<file path="config.mk">
export PLATFORM = asap7
export DESIGN_NAME = mem1_req
export DESIGN_NICKNAME = d
export VERILOG_FILES = /design/src/rtl/mem1_req.sv
export SDC_FILE = /design/constraint.sdc
export NUM_CORES = 1
export LEC_CHECK = 0
export BUFFER_PORTS_ARGS = -buffer_cell BUFx2_ASAP7_75t_R
export CORE_ASPECT_RATIO = 1.2
export CORE_MARGIN = 1.5
export CORE_UTILIZATION = 50
export CORNER = BC
export DETAILED_ROUTE_END_ITERATION = 10
export PLACE_DENSITY = 0.8
export SLEW_MARGIN = 10
export SYNTH_ARGS = -nofsm -noshare
export SYNTH_HDL_FRONTEND = slang
export SYNTH_SLANG_ARGS = --single-unit
</file>
<file path="constraint.sdc">
# times in ps, capacitances in fF
create_clock -name clk -period 250 [get_ports clk]
set_clock_uncertainty 20 [all_clocks]
set_input_delay 25 -clock clk [delete_from_list [all_inputs] [get_ports clk]]
set_output_delay 25 -clock clk [all_outputs]
set_load 1 [all_outputs]
</file>
<file path="src/rtl/mem1_req.sv">
// mem1_req: first memory pipeline stage. Accepts a load/store from execute,
// issues at most one dcache request for it, then presents the op to Mem2.
// Misaligned and size-less ops skip the dcache and go straight to Mem2.
//
// state | meaning
// ------+-----------------------------------------------------------------
// IDLE  | nothing held; ready for a new op
// REQ   | dcache request outstanding for the held op
// HOLD  | held op presented to Mem2, waiting for m2_ready
// KILL  | op flushed while its request was outstanding; finish the
//       | dcache handshake and drop the op

module mem1_req #(
   parameter int XLEN = 32
) (
   input  logic            clk,
   input  logic            rst_n,
   input  logic            ex_valid,
   output logic            ex_ready,
   input  logic [4:0]      ex_mem_op,
   input  logic [XLEN-1:0] ex_addr,
   input  logic [XLEN-1:0] ex_wdata,
   input  logic [4:0]      ex_rd,
   input  logic            flush,
   output logic            dc_req,
   input  logic            dc_gnt,
   output logic            dc_we,
   output logic [XLEN-3:0] dc_addr,
   output logic [3:0]      dc_be,
   output logic [XLEN-1:0] dc_wdata,
   output logic            m2_valid,
   input  logic            m2_ready,
   output logic [4:0]      m2_mem_op,
   output logic [1:0]      m2_addr_lo,
   output logic [4:0]      m2_rd,
   output logic            m2_misalign
);

   localparam int OP_STORE = 4;
   localparam int OP_WORD  = 3;
   localparam int OP_HALF  = 2;
   localparam int OP_BYTE  = 1;

   typedef enum logic [1:0] {
      IDLE = 2'd0,
      REQ  = 2'd1,
      HOLD = 2'd2,
      KILL = 2'd3
   } state_t;

   state_t          state;
   state_t          state_nxt;

   logic [4:0]      op_q;
   logic [XLEN-1:0] addr_q;
   logic [XLEN-1:0] wdata_q;
   logic [3:0]      be_q;
   logic [4:0]      rd_q;

   logic            accept;
   logic            no_size;
   logic            misalign_in;
   logic            skip_dc;
   logic [3:0]      be_in;
   logic [XLEN-1:0] wdata_in;

   // Handshake with execute; a flush in the same cycle blocks acceptance.
   always_comb begin
      ex_ready = 1'b0;
      if (!flush) begin
         case (state)
            IDLE:    ex_ready = 1'b1;
            HOLD:    ex_ready = m2_ready;
            default: ex_ready = 1'b0;
         endcase
      end
   end

   assign accept = ex_valid && ex_ready;

   // Classify the incoming op; word beats half beats byte if several size bits are set.
   always_comb begin
      no_size     = (ex_mem_op[OP_WORD:OP_BYTE] == 3'b000);
      misalign_in = 1'b0;
      be_in       = 4'b0000;
      wdata_in    = ex_wdata;
      if (ex_mem_op[OP_WORD]) begin
         misalign_in = (ex_addr[1:0] != 2'b00);
         be_in       = 4'b1111;
         wdata_in    = ex_wdata;
      end else if (ex_mem_op[OP_HALF]) begin
         misalign_in = ex_addr[0];
         be_in       = ex_addr[1] ? 4'b1100 : 4'b0011;
         wdata_in    = {2{ex_wdata[15:0]}};
      end else if (ex_mem_op[OP_BYTE]) begin
         be_in       = 4'b0001 << ex_addr[1:0];
         wdata_in    = {4{ex_wdata[7:0]}};
      end
      skip_dc = misalign_in || no_size;
   end

   // Next-state decode.
   always_comb begin
      state_nxt = state;
      case (state)
         IDLE: begin
            if (accept)
               state_nxt = skip_dc ? HOLD : REQ;
         end
         REQ: begin
            if (dc_gnt)
               state_nxt = flush ? IDLE : HOLD;
            else if (flush)
               state_nxt = KILL;
         end
         HOLD: begin
            if (flush)
               state_nxt = IDLE;
            else if (m2_ready) begin
               if (accept)
                  state_nxt = skip_dc ? HOLD : REQ;
               else
                  state_nxt = IDLE;
            end
         end
         KILL: begin
            if (dc_gnt)
               state_nxt = IDLE;
         end
         default: state_nxt = IDLE;
      endcase
   end

   // FSM state and registered control outputs.
   always_ff @(posedge clk or negedge rst_n) begin
      if (!rst_n) begin
         state       <= IDLE;
         dc_req      <= 1'b0;
         m2_valid    <= 1'b0;
         m2_misalign <= 1'b0;
      end else begin
         state       <= state_nxt;
         dc_req      <= (state_nxt == REQ) || (state_nxt == KILL);
         m2_valid    <= (state_nxt == HOLD);
         m2_misalign <= (state_nxt == HOLD) && (accept ? misalign_in : m2_misalign);
      end
   end

   // Op payload, captured on acceptance and held until the next one.
   always_ff @(posedge clk or negedge rst_n) begin
      if (!rst_n) begin
         op_q    <= '0;
         addr_q  <= '0;
         wdata_q <= '0;
         be_q    <= '0;
         rd_q    <= '0;
      end else if (accept) begin
         op_q    <= ex_mem_op;
         addr_q  <= ex_addr;
         wdata_q <= wdata_in;
         be_q    <= be_in;
         rd_q    <= ex_rd;
      end
   end

   assign dc_we      = op_q[OP_STORE];
   assign dc_addr    = addr_q[XLEN-1:2];
   assign dc_be      = be_q;
   assign dc_wdata   = wdata_q;
   assign m2_mem_op  = op_q;
   assign m2_addr_lo = addr_q[1:0];
   assign m2_rd      = rd_q;

endmodule

</file>
# --- Word level (Yosys, flattened, before mapping) ---
# Index checks and enable logic that the tools add are counted.
op_classes:
  shifts: 1
  n_eq_ne: 6
  n_mux: 22
  reduce_logical: 7
ops:
  columns: ["cell", "count"]
  rows:
  - ["$mux W32", 3]
  - ["$mux W2", 9]
  - ["$mux W4", 4]
  - ["$eq A2 B2 Y1 const B", 4]
  - ["$pmux W2 S4", 1]
  - ["$eq A2 B1 Y1 const B", 2]
  - ["$mux W1", 4]
  - ["$shl A1 B2 Y4 const A", 1]
  - ["$logic_not A3 Y1", 1]
  - ["$logic_and A1 B1 Y1", 2]
  - ["$logic_not A2 Y1", 1]
  - ["$logic_or A1 B1 Y1", 2]
  - ["$pmux W1 S2", 1]
  - ["$reduce_bool A2 Y1", 1]
word_totals:
  out_inout_bits: 83
  ff_bits: 83

# --- Depth between registers and ports, before layout ---
# Gate-level depths: netlist (run 1).
logic_depth:
  ltp_word: 10
  depth_mapped: 6

# --- Least setup slack after synthesis (run 1) ---
# No wires, ideal clock.
synth_timing:
  path_type: "register to register"
  start: "register state[0]"
  end: "register wdata_q[15] (netlist: dc_wdata[15])"
  t_required_ps: 215.4
  t_arrival_ps: 151.6
  path_slack_ps: 63.7
  path_stages_with_launch: 7
  setup_time_ps: 14.6
  n_path_buf: 2
  synth_period_minus_slack_ps: 186.3
  cell_sequence: "DFFASRHQNx1 > INVx4 > OR4x1 > BUFx6f > BUFx4f > NAND2x1 > OA21x2"
synth_via:
  elab_chain_cells: 4
  word_cells_on_any_way: 5
  classes_between: "eq/ne (1); mux (2); reduce/logical (2)"
synth_lines:
  columns: ["item", "line_no", "rtl"]
  rows:
  - ["start, declared", "51", "state_t state;"]
  - ["start signal, assigned", "142", "state <= state_nxt;"]
  - ["$eq A2 B2 Y1 / $logic_not A2 Y1 (equally long branches)", "71", "case (state)"]
  - ["$pmux W1 S2 *", "71", null]
  - ["$mux W1 *", "70", "if (!flush) begin"]
  - ["$logic_and A1 B1 Y1 *", "79", "assign accept = ex_valid && ex_ready;"]
  - ["end signal, assigned", "160", "wdata_q <= wdata_in;"]
  - ["end, declared", "56", "logic [XLEN-1:0] wdata_q;"]
# Every way passes the cells marked *; elsewhere a longest branch is shown, timed or not.
# A chain may end at the register's enable or synchronous reset.

# --- Worst setup path after layout (run 1) ---
layout_timing:
  start: "register state[1]"
  end: "register wdata_q[31] (netlist: dc_wdata[31])"
# The elaborated chain is that of the path after synthesis.

==> run_results.csv, run 1 <==
group,metric,value,unit
yosys,ys_types,28,
routing,number_of_vias_per_cell,5.96,
grt,globalRouteOverflowTotal,0,
placement,placed_cells,737,
routing,dr.pass1.iters,4,
worst_hold_path,worst_min_delay_path_category,"primary input to register",
grt,grt_pass1_wl,2590,um
timing,finalHoldViolCount,0,
floorplan,floorplan.core_area,119,um2
finish,final_core_utilization,75.6,%
floorplan,die_h,15.1,um
grt,grt_pass1_vias,5335,
grt,global_route.usage.total,10.3,%
yosys,synth_compound_area_share,20.2,%
floorplan,initial_core_utilization,51.1,%
yosys,synth_comb_area_leader,"compound AO/OA/AOI/OAI gates",
routing,postRouteWirelength,1690,um
floorplan,placementRows,44,
yosys,post_synth_xor_area_fraction,0,%
floorplan,top_level_ports,163,
timing,timing_worst_slew_pin_value,105,ps
clock_tree,clk_latency,47,ps
yosys,cell_count_after_synthesis,426,
clock_tree,tritoncts,"built",
clock_tree,cts_inserted_buffers,9,
timing,report.final.setup_viol,0,
yosys,syn-cell-area,60.9,um2
finish,areaGrowthSynthToFinish,48.1,%
clock_tree,cts.path.max_buffers,2,
clock_tree,cts_root_buf,"BUFx4_ASAP7_75t_R",
setup_path,worst_setup_path_start_kind,"register",
setup_path,cp-end-kind,"register",
routing,antenna_left,0,
timing,layout_worst_path_cycle_share,93.9,%
timing,time_the_worst_path_needs_with_i_o_delays_and_setup,235,ps
run_status,run_status,"complete, no violations",
clock_tree,clkTransAtPathRegs,19,ps
clock_tree,cts_hold_repair.buffers,151,
power_and_ir_drop,leakagePower,44.3,nW
flow_run,max_cap_violations,0,
timing,max_freq,4260,MHz
routing,violation_count_after_the_first_detailed_routing_iteration,113,
clock_tree,number_of_levels_the_h_tree_was_split_into,3,
floorplan,die-area,197,um2
power_and_ir_drop,irDropWorstVdd,6220,uV
routing,vias,5461,
setup_path,critical_path.max_fanout,57,
finish,drive_above_1_share,58.9,%
yosys,synth_simple_gate_area_share,17.2,%
power_and_ir_drop,power_per_cell_area,17400,mW/mm2
timing,slew_headroom,67.3,%
timing,grt_setup_unrepaired,"no",
floorplan,die_x,13.1,um
routing,drcViolationCount,0,
yosys,synth.yosys.seq_area_share,51.0,%
grt,grt_start_max_net_pins,66,
setup_path,timing_worst_setup_path_type,"register to register",
setup_path,worstPathArrival,259,ps
finish,num-nets-final,904,
finish,final_common_cell,"BUFx2_ASAP7_75t_R",
setup_path,cp.required,274,ps
placement,routabilityCongestion,0.543,
placement,dpl_hpwl,1110,um
finish,n_antenna_cell,0,
yosys,synthesis.yosys.warnings,1,
clock_tree,cts_setup_buffers,0,
clock_tree,cts_resized,0,
finish,final_cell_mix,"328 x BUFx2_ASAP7_75t_R, 87 x INVx1_ASAP7_75t_R, 82 x DFFASRHQNx1_ASAP7_75t_R, 82 x TIEHIx1_ASAP7_75t_R, 72 x AND2x2_ASAP7_75t_R",
timing,setup_tns,0,ps
finish,fill_cells,555,
placement,portBuffers,162,
routing,detail_route.wl_per_cell,1.84,um
finish,non_filler_instances,917,
yosys,syn-mean-instance-area,0.143,um2
yosys,synth-seq-cells,82,
yosys,synth-adder-area-share,0,%
timing,timing.final.max_slew_violations,0,
clock_tree,clock_sinks,82,
-- final cells by class --
cell class	instances	area, um2	share of cell area [%]
inverters	89	3.95	4.38
tie cells	82	3.59	3.97
well taps	88	2.57	2.84
repair buffers	332	24.5	27.1
multi-input cells	228	22.8	25.3
clock buffers	13	1.53	1.70
clock inverters	3	0.248	0.275
flip-flops and latches	82	31.1	34.4
-- metal layers --
metal	track usage (%)	part of all wire (%)	wire length [um]	vias to the layer above
M1	-	-	-	2057
M7	0	0	0	-
M5	4.51	6.1	103	0
M6	0	0	0	0
M4	2.55	9.7	164	103
M3	21.9	52	871	432
M2	20.9	33	550	2869
-- final timing paths --
path | from | end | slack, ps | depth (start not counted)
worst min register to register | dc_be[1] | dc_be[1] | 20 | 1
worst min-delay path | ex_wdata[9] | dc_wdata[25] | 2 | 4
min in group asynchronous | rst_n | m2_mem_op[4] | 11 | 5
worst max register to register | state[1] | dc_wdata[31] | 15 | 5
max in group asynchronous | rst_n | m2_valid | 172 | 5
worst max-delay path | state[1] | dc_wdata[31] | 15 | 5
-- through the flow --
stage                     power [mW]  worst slack (ps)  hold slack [ps]  cell area (um2)
after floorplan                0.982              63.7            -11.9             64.5
after global placement          1.17              49.3             13.3             76.5
after detailed placement        1.18              46.3             13.7             76.5
after CTS                       1.56              32.9            -11.4             89.3
after global routing            1.62              22.4           0.0399             90.2
final                           1.57              15.3             1.86             90.2
-- report_power, final --
group          total (mW)  internal [mW]  switching (mW)
clock network       0.330          0.157           0.173
logic               0.609          0.342           0.267
registers           0.632          0.580          0.0516
total                1.57           1.08           0.491
-- synthesized netlist by cell type --
library cell	n	area [um2]
BUFx12f_ASAP7_75t_R	2	0.525
OA222x2_ASAP7_75t_R	7	1.22
OR3x1_ASAP7_75t_R	3	0.262
INVx2_ASAP7_75t_R	1	0.0583
BUFx3_ASAP7_75t_R	3	0.262
AND3x1_ASAP7_75t_R	3	0.262
BUFx2_ASAP7_75t_R	9	0.656
NAND2x1_ASAP7_75t_R	22	1.92
AO31x2_ASAP7_75t_R	1	0.233
DFFASRHQNx1_ASAP7_75t_R	82	31.1
OR2x2_ASAP7_75t_R	4	0.350
OA31x2_ASAP7_75t_R	8	1.75
AOI21x1_ASAP7_75t_R	2	0.233
OR4x1_ASAP7_75t_R	3	0.306
BUFx4f_ASAP7_75t_R	5	0.583
AND2x2_ASAP7_75t_R	72	6.30
AO32x1_ASAP7_75t_R	3	0.350
NOR2x1_ASAP7_75t_R	2	0.175
AO21x1_ASAP7_75t_R	43	3.76
AND4x1_ASAP7_75t_R	9	0.919
OA21x2_ASAP7_75t_R	18	1.84
BUFx6f_ASAP7_75t_R	7	1.02
OA211x2_ASAP7_75t_R	2	0.233
INVx4_ASAP7_75t_R	1	0.0875
TIEHIx1_ASAP7_75t_R	1	0.0437
OAI21x1_ASAP7_75t_R	1	0.117
INVx1_ASAP7_75t_R	87	3.81
AO21x2_ASAP7_75t_R	25	2.55
-- flip-flops by register name, indices dropped and copies added (netlist names) --
register and count:
m2_rd 5, m2_mem_op 5, addr_q 32, state 2, dc_be 4, dc_wdata 32
m2_valid 1, m2_misalign 1
-- cell families after synthesis --
logic type             count (synthesis)
other                                  1
buffers and inverters                115
flip-flops                            82
AO/OA/AOI/OAI                        110
AND/OR/NAND/NOR                      118
-- worst max-delay path: stages, from the launching register on --
cell and delay (ps):
DFFASRHQNx1_ASAP7_75t_R 52, NOR2x1_ASAP7_75t_R 15, OR4x2_ASAP7_75t_R 38, BUFx6f_ASAP7_75t_R 24
AO32x1_ASAP7_75t_R 40, BUFx2_ASAP7_75t_R 14
Note: power is estimated with default switching activity, not from simulation.
==> run 2, diff against run 1 <==
--- a/config.mk
+++ b/config.mk
@@ -6,12 +6,14 @@
 export NUM_CORES = 1
 export LEC_CHECK = 0
 export BUFFER_PORTS_ARGS = -buffer_cell BUFx2_ASAP7_75t_R
+export CELL_PAD_IN_SITES_DETAIL_PLACEMENT = 1
+export CELL_PAD_IN_SITES_GLOBAL_PLACEMENT = 1
 export CORE_ASPECT_RATIO = 1.2
 export CORE_MARGIN = 1.5
-export CORE_UTILIZATION = 50
+export CORE_UTILIZATION = 40
 export CORNER = BC
 export DETAILED_ROUTE_END_ITERATION = 10
-export PLACE_DENSITY = 0.8
+export PLACE_DENSITY_LB_ADDON = 0.1
 export SLEW_MARGIN = 10
 export SYNTH_ARGS = -nofsm -noshare
 export SYNTH_HDL_FRONTEND = slang
==> run_results.csv, run 2 (same netlist as run 1, synthesis figures left out) <==
group,metric,value,unit
setup_path,regToRegSetupSlack,23,ps
flow_run,max_cap_violations,0,
setup_path,crit_path_from,"state[1]",
setup_path,timing_worst_setup_path_type,"register to register",
setup_path,r2r-end,"dc_wdata[23]",
setup_path,worst_setup_path_start_kind,"register",
timing,slew_headroom,67.5,%
timing,max_freq,4400,MHz
floorplan,die-area,236,um2
clock_tree,number_of_levels_the_h_tree_was_split_into,3,
floorplan,initial_core_utilization,41.0,%
grt,grt_pass1_wl,2880,um
setup_path,critical_path.max_fanout,40,
clock_tree,cts_inserted_buffers,9,
finish,final_cell_mix,"332 x BUFx2_ASAP7_75t_R, 87 x INVx1_ASAP7_75t_R, 82 x DFFASRHQNx1_ASAP7_75t_R, 82 x TIEHIx1_ASAP7_75t_R, 72 x AND2x2_ASAP7_75t_R",
clock_tree,clk_latency,49,ps
clock_tree,clkTransAtPathRegs,19,ps
floorplan,die_h,16.5,um
routing,violation_count_after_the_first_detailed_routing_iteration,99,
clock_tree,tritoncts,"built",
routing,detail_route.wl_per_cell,2.02,um
grt,grt_pass1_vias,5560,
setup_path,endpoint,"dc_wdata[23]",
grt,globalRouteOverflowTotal,0,
routing,drcViolationCount,0,
run_status,run_status,"complete, no violations",
timing,timing.final.max_slew_violations,0,
setup_path,worstPathCellList,"NOR2x1 > OR4x2 > BUFx6f > NAND2x1 > OA31x2 > BUFx2",
routing,number_of_vias_per_cell,5.86,
floorplan,placementRows,49,
routing,dr.pass1.iters,4,
setup_path,worstPathArrival,243,ps
finish,n_antenna_cell,0,
clock_tree,clock_sinks,82,
finish,final_core_utilization,61.3,%
placement,routabilityCongestion,0.530,
timing,grt_setup_unrepaired,"no",
timing,time_the_worst_path_needs_with_i_o_delays_and_setup,227,ps
grt,global_route.usage.total,9.60,%
timing,timing_worst_slew_pin_value,104,ps
timing,report.final.setup_viol,0,
setup_path,timing.critical_path.depth,6,
routing,vias,5465,
setup_path,r2r_cells,6,
clock_tree,cts_root_buf,"BUFx4_ASAP7_75t_R",
setup_path,regToRegStartpoint,"state[1]",
setup_path,timing.critical_path.slowest_cell_delay,52,ps
routing,antenna_left,0,
placement,portBuffers,162,
setup_path,crit_path_top_delay_cell,"DFFASRHQNx1_ASAP7_75t_R",
worst_hold_path,worst_min_delay_path_category,"primary input to register",
clock_tree,cts.path.max_buffers,2,
setup_path,crit_family,"simple AND/OR/NAND/NOR gates",
setup_path,path_buf_inv,2,
timing,setup_tns,0,ps
clock_tree,cts_setup_buffers,0,
finish,drive_above_1_share,59.1,%
power_and_ir_drop,leakagePower,44.8,nW
grt,grt_start_max_net_pins,57,
floorplan,floorplan.core_area,149,um2
routing,postRouteWirelength,1880,um
timing,finalHoldViolCount,0,
setup_path,cp-end-kind,"register",
setup_path,cp.required,266,ps
finish,areaGrowthSynthToFinish,49.6,%
timing,layout_worst_path_cycle_share,90.9,%
floorplan,die_x,14.3,um
floorplan,top_level_ports,163,
clock_tree,cts_resized,0,
placement,dpl_hpwl,1210,um
finish,num-nets-final,909,
finish,final_common_cell,"BUFx2_ASAP7_75t_R",
power_and_ir_drop,power_per_cell_area,17700,mW/mm2
power_and_ir_drop,irDropWorstVdd,8250,uV
## run 2: changes by cell type in the layout (fill, tap and decap cells not counted)
cell,change
INVx5_ASAP7_75t_R,-1
INVx4_ASAP7_75t_R,+2
BUFx2_ASAP7_75t_R,+4
INVx3_ASAP7_75t_R,-2
BUFx8_ASAP7_75t_R,+1
BUFx12_ASAP7_75t_R,+1
## run 2: worst min-delay path by stage
stage	startpoint	end	slack [ps]	depth (start not counted)
after floorplan	rst_n	addr_q[0]	-12	0
after global placement	dc_be[1]	dc_be[1]	20	1
after detailed placement	rst_n	addr_q[27]	21	1
after CTS	ex_wdata[24]	dc_wdata[24]	-12	3
after global routing	ex_addr[17]	addr_q[17]	0.2	5
final	ex_wdata[30]	dc_wdata[30]	2	4
## run 2: cell type report
cell class | instances | area, um2
inverter | 89 | 3.95
timing repair buffer | 337 | 24.8
tie | 82 | 3.59
multi-input combinational | 228 | 22.8
sequential | 82 | 31.1
clock inverter | 2 | 0.175
clock buffer | 14 | 1.87
tap | 98 | 2.86
fill | 1238 | 57.4
## run 2: report_power, final
group | internal, mW | total [mW] | switching (mW)
sequential | 0.580 | 0.632 | 0.0516
combinational | 0.344 | 0.615 | 0.271
clock | 0.194 | 0.369 | 0.175
total | 1.12 | 1.62 | 0.498
## run 2: per-stage QoR
step | instances | worst slack (ps) | hold WS, ps | power, mW | cell area, um2
final | 932 | 22.7 | 2.29 | 1.62 | 91.2
after global routing | 932 | 16.6 | 0.250 | 1.67 | 91.2
after CTS | 917 | 26.2 | -11.8 | 1.61 | 90.1
after detailed placement | 747 | 42.9 | 21.2 | 1.18 | 76.8
after global placement | 747 | 45.7 | 19.7 | 1.17 | 76.8
after floorplan | 507 | 63.7 | -11.9 | 0.982 | 64.5
## run 2: timing repair
action | 4_1_cts | 5_1_grt
hold buffers | 154 | 15
setup endpoints to repair | 0 | 0
endpoints found under the hold margin | 106 | 12
## run 2: worst reg2reg max path, stage delays in order, from the launching register on
cell                     delay (ps)
DFFASRHQNx1_ASAP7_75t_R          52
NOR2x1_ASAP7_75t_R               15
OR4x2_ASAP7_75t_R                38
BUFx6f_ASAP7_75t_R               26
NAND2x1_ASAP7_75t_R              28
OA31x2_ASAP7_75t_R               22
BUFx2_ASAP7_75t_R                13
## run 2: metal layers
layer | track usage, % | routed length (um) | up-vias
M7 | 0 | 0 | -
M1 | - | - | 2067
M4 | 3.24 | 152 | 99
M2 | 19.3 | 665 | 2947
M6 | 0 | 0 | 0
M5 | 3.75 | 105 | 0
M3 | 20.4 | 955 | 352
==> run 3, diff against run 2 <==
--- a/config.mk
+++ b/config.mk
@@ -10,7 +10,7 @@
 export CELL_PAD_IN_SITES_GLOBAL_PLACEMENT = 1
 export CORE_ASPECT_RATIO = 1.2
 export CORE_MARGIN = 1.5
-export CORE_UTILIZATION = 40
+export CORE_UTILIZATION = 43
 export CORNER = BC
 export DETAILED_ROUTE_END_ITERATION = 10
 export PLACE_DENSITY_LB_ADDON = 0.1
==> constraint.sdc (replaced) <==
# times in ps, capacitances in fF
create_clock -name clk -period 270 [get_ports clk]
set_clock_uncertainty 20 [all_clocks]
set_input_delay 27 -clock clk [delete_from_list [all_inputs] [get_ports clk]]
set_output_delay 27 -clock clk [all_outputs]
set_load 1 [all_outputs]
==> run_results.csv, run 3 (same netlist as run 1, synthesis figures left out) <==
group,metric,value,unit
run_status,run_status,"complete, no violations",
grt,global_route.usage.total,10.0,%
setup_path,cp-end-kind,"register",
routing,violation_count_after_the_first_detailed_routing_iteration,95,
power_and_ir_drop,power_report.internal_total,1.03,mW
finish,n_antenna_cell,0,
floorplan,die_h,16.0,um
clock_tree,cts_resized,0,
finish,num-nets-final,891,
floorplan,die_x,13.9,um
routing,dr.pass1.iters,3,
routing,detail_route.wl_per_cell,2.06,um
power_and_ir_drop,share_clk_of_total_power,22.9,%
placement,routabilityCongestion,0.555,
timing,layout_worst_path_cycle_share,83.5,%
clock_tree,clock_sinks,82,
routing,antenna_left,0,
setup_path,crit_path_top_delay_cell,"DFFASRHQNx1_ASAP7_75t_R",
power_and_ir_drop,switching_share,30.7,%
setup_path,crit_family,"flip-flops",
power_and_ir_drop,power_per_cell_area,16600,mW/mm2
timing,timing.final.max_slew_violations,0,
timing,finalHoldViolCount,0,
timing,timing.hold.ws,1.55,ps
grt,globalRouteOverflowTotal,0,
clock_tree,cts_inserted_buffers,9,
setup_path,timing_worst_setup_path_type,"register to register",
setup_path,cp.required,285,ps
setup_path,worstPathArrival,241,ps
setup_path,worst_setup_path_start_kind,"register",
grt,grt_start_max_net_pins,55,
setup_path,worstPathCellList,"INVx4 > OR4x2 > BUFx6f > NAND2x1 > OA31x2 > BUFx2",
finish,final_cell_mix,"314 x BUFx2_ASAP7_75t_R, 87 x INVx1_ASAP7_75t_R, 82 x DFFASRHQNx1_ASAP7_75t_R, 82 x TIEHIx1_ASAP7_75t_R, 72 x AND2x2_ASAP7_75t_R",
finish,drive_above_1_share,58.2,%
power_and_ir_drop,irDropWorstVdd,7310,uV
floorplan,die-area,222,um2
finish,final_common_cell,"BUFx2_ASAP7_75t_R",
flow_run,max_cap_violations,0,
timing,time_the_worst_path_needs_with_i_o_delays_and_setup,225,ps
timing,report.final.setup_viol,0,
clock_tree,cts_root_buf,"BUFx4_ASAP7_75t_R",
timing,slew_headroom,68.7,%
routing,postRouteWirelength,1870,um
routing,drcViolationCount,0,
setup_path,timing.critical_path.slowest_cell_delay,62,ps
clock_tree,tritoncts,"built",
grt,grt_pass1_wl,2890,um
floorplan,top_level_ports,163,
clock_tree,cts.path.max_buffers,2,
placement,dpl_hpwl,1210,um
power_and_ir_drop,comb_power_share,37.7,%
routing,vias,5454,
timing,max_freq,4440,MHz
power_and_ir_drop,p_sw,457,uW
timing,grt_setup_unrepaired,"no",
clock_tree,clk_latency,47,ps
power_and_ir_drop,seq_power_share,39.4,%
placement,portBuffers,162,
worst_hold_path,worst_min_delay_path_category,"primary input to register",
timing,setup_tns,0,ps
grt,grt_pass1_vias,5439,
floorplan,floorplan.core_area,137,um2
power_and_ir_drop,leakagePower,44.0,nW
setup_path,critical_path.max_fanout,41,
finish,areaGrowthSynthToFinish,47.3,%
timing,timing_worst_slew_pin_value,100,ps
clock_tree,number_of_levels_the_h_tree_was_split_into,3,
floorplan,placementRows,47,
clock_tree,clkTransAtPathRegs,18,ps
routing,number_of_vias_per_cell,5.99,
setup_path,path_buf_inv,3,
floorplan,initial_core_utilization,44.4,%
==> run 3: routing by layer <==
layer | vias up | GRT usage (%) | routed length [um]
M1 | 2031 | - | -
M2 | 2926 | 20.0 | 635
M3 | 382 | 21.1 | 942
M4 | 115 | 3.49 | 165
M5 | 0 | 4.39 | 128
M6 | 0 | 0 | 0
M7 | - | 0 | 0
==> run 3: through the flow <==
step	std cells	area [um2]	util [%]	power (mW)	setup slack, ps
after floorplan	507	64.5	-	0.909	83.7
after global placement	743	76.7	55.9	1.09	70.8
after detailed placement	743	76.7	55.9	1.09	66.9
after CTS	902	89.1	65.0	1.48	51.3
after global routing	910	89.7	65.5	1.54	37.5
final	910	89.7	65.5	1.49	44.6
==> run 3: worst paths after layout <==
kind	to	slack [ps]	from	cells after the start
hold reg to reg	dc_be[1]	20	dc_be[1]	1
min in group asynchronous	m2_misalign	10	rst_n	5
max in group asynchronous	m2_rd[2]	181	rst_n	5
setup reg to reg	dc_wdata[19]	45	state[0]	6
setup / recovery	dc_wdata[19]	45	state[0]	6
hold / removal	addr_q[0]	2	ex_addr[0]	4
==> run 3: cell type report <==
| cell class | count | area (um2) |
|---|---|---|
| tie | 82 | 3.59 |
| fill | 1168 | 47.3 |
| timing repair buffer | 319 | 23.5 |
| multi-input combinational | 228 | 22.8 |
| clock buffer | 14 | 1.87 |
| inverter | 89 | 3.95 |
| tap | 94 | 2.74 |
| sequential | 82 | 31.1 |
| clock inverter | 2 | 0.175 |
==> run 3: timing repair <==
action | 4_1_cts | 5_1_grt
setup endpoints to repair | 0 | 0
setup buffers | 0 | 0
hold buffers | 143 | 8
endpoints found under the hold margin | 107 | 8
==> run 3: worst register-to-register path: cells and delay by family (launching register included) <==
kind	cells	stage delay, ps
buffers and inverters	3	48
DFF	1	62
AOI/OAI and AO/OA	1	23
and+or+nand+nor	2	61
==> run 3: power by group through the flow <==
stage          combinational [mW]  sequential (mW)  clock [mW]
2_1_floorplan               0.320            0.589           0
3_3_place_gp                0.491            0.594           0
3_5_place_dp                0.497            0.596           0
4_1_cts                     0.555            0.585       0.344
5_1_grt                     0.590            0.590       0.355
6_report                    0.560            0.586       0.340
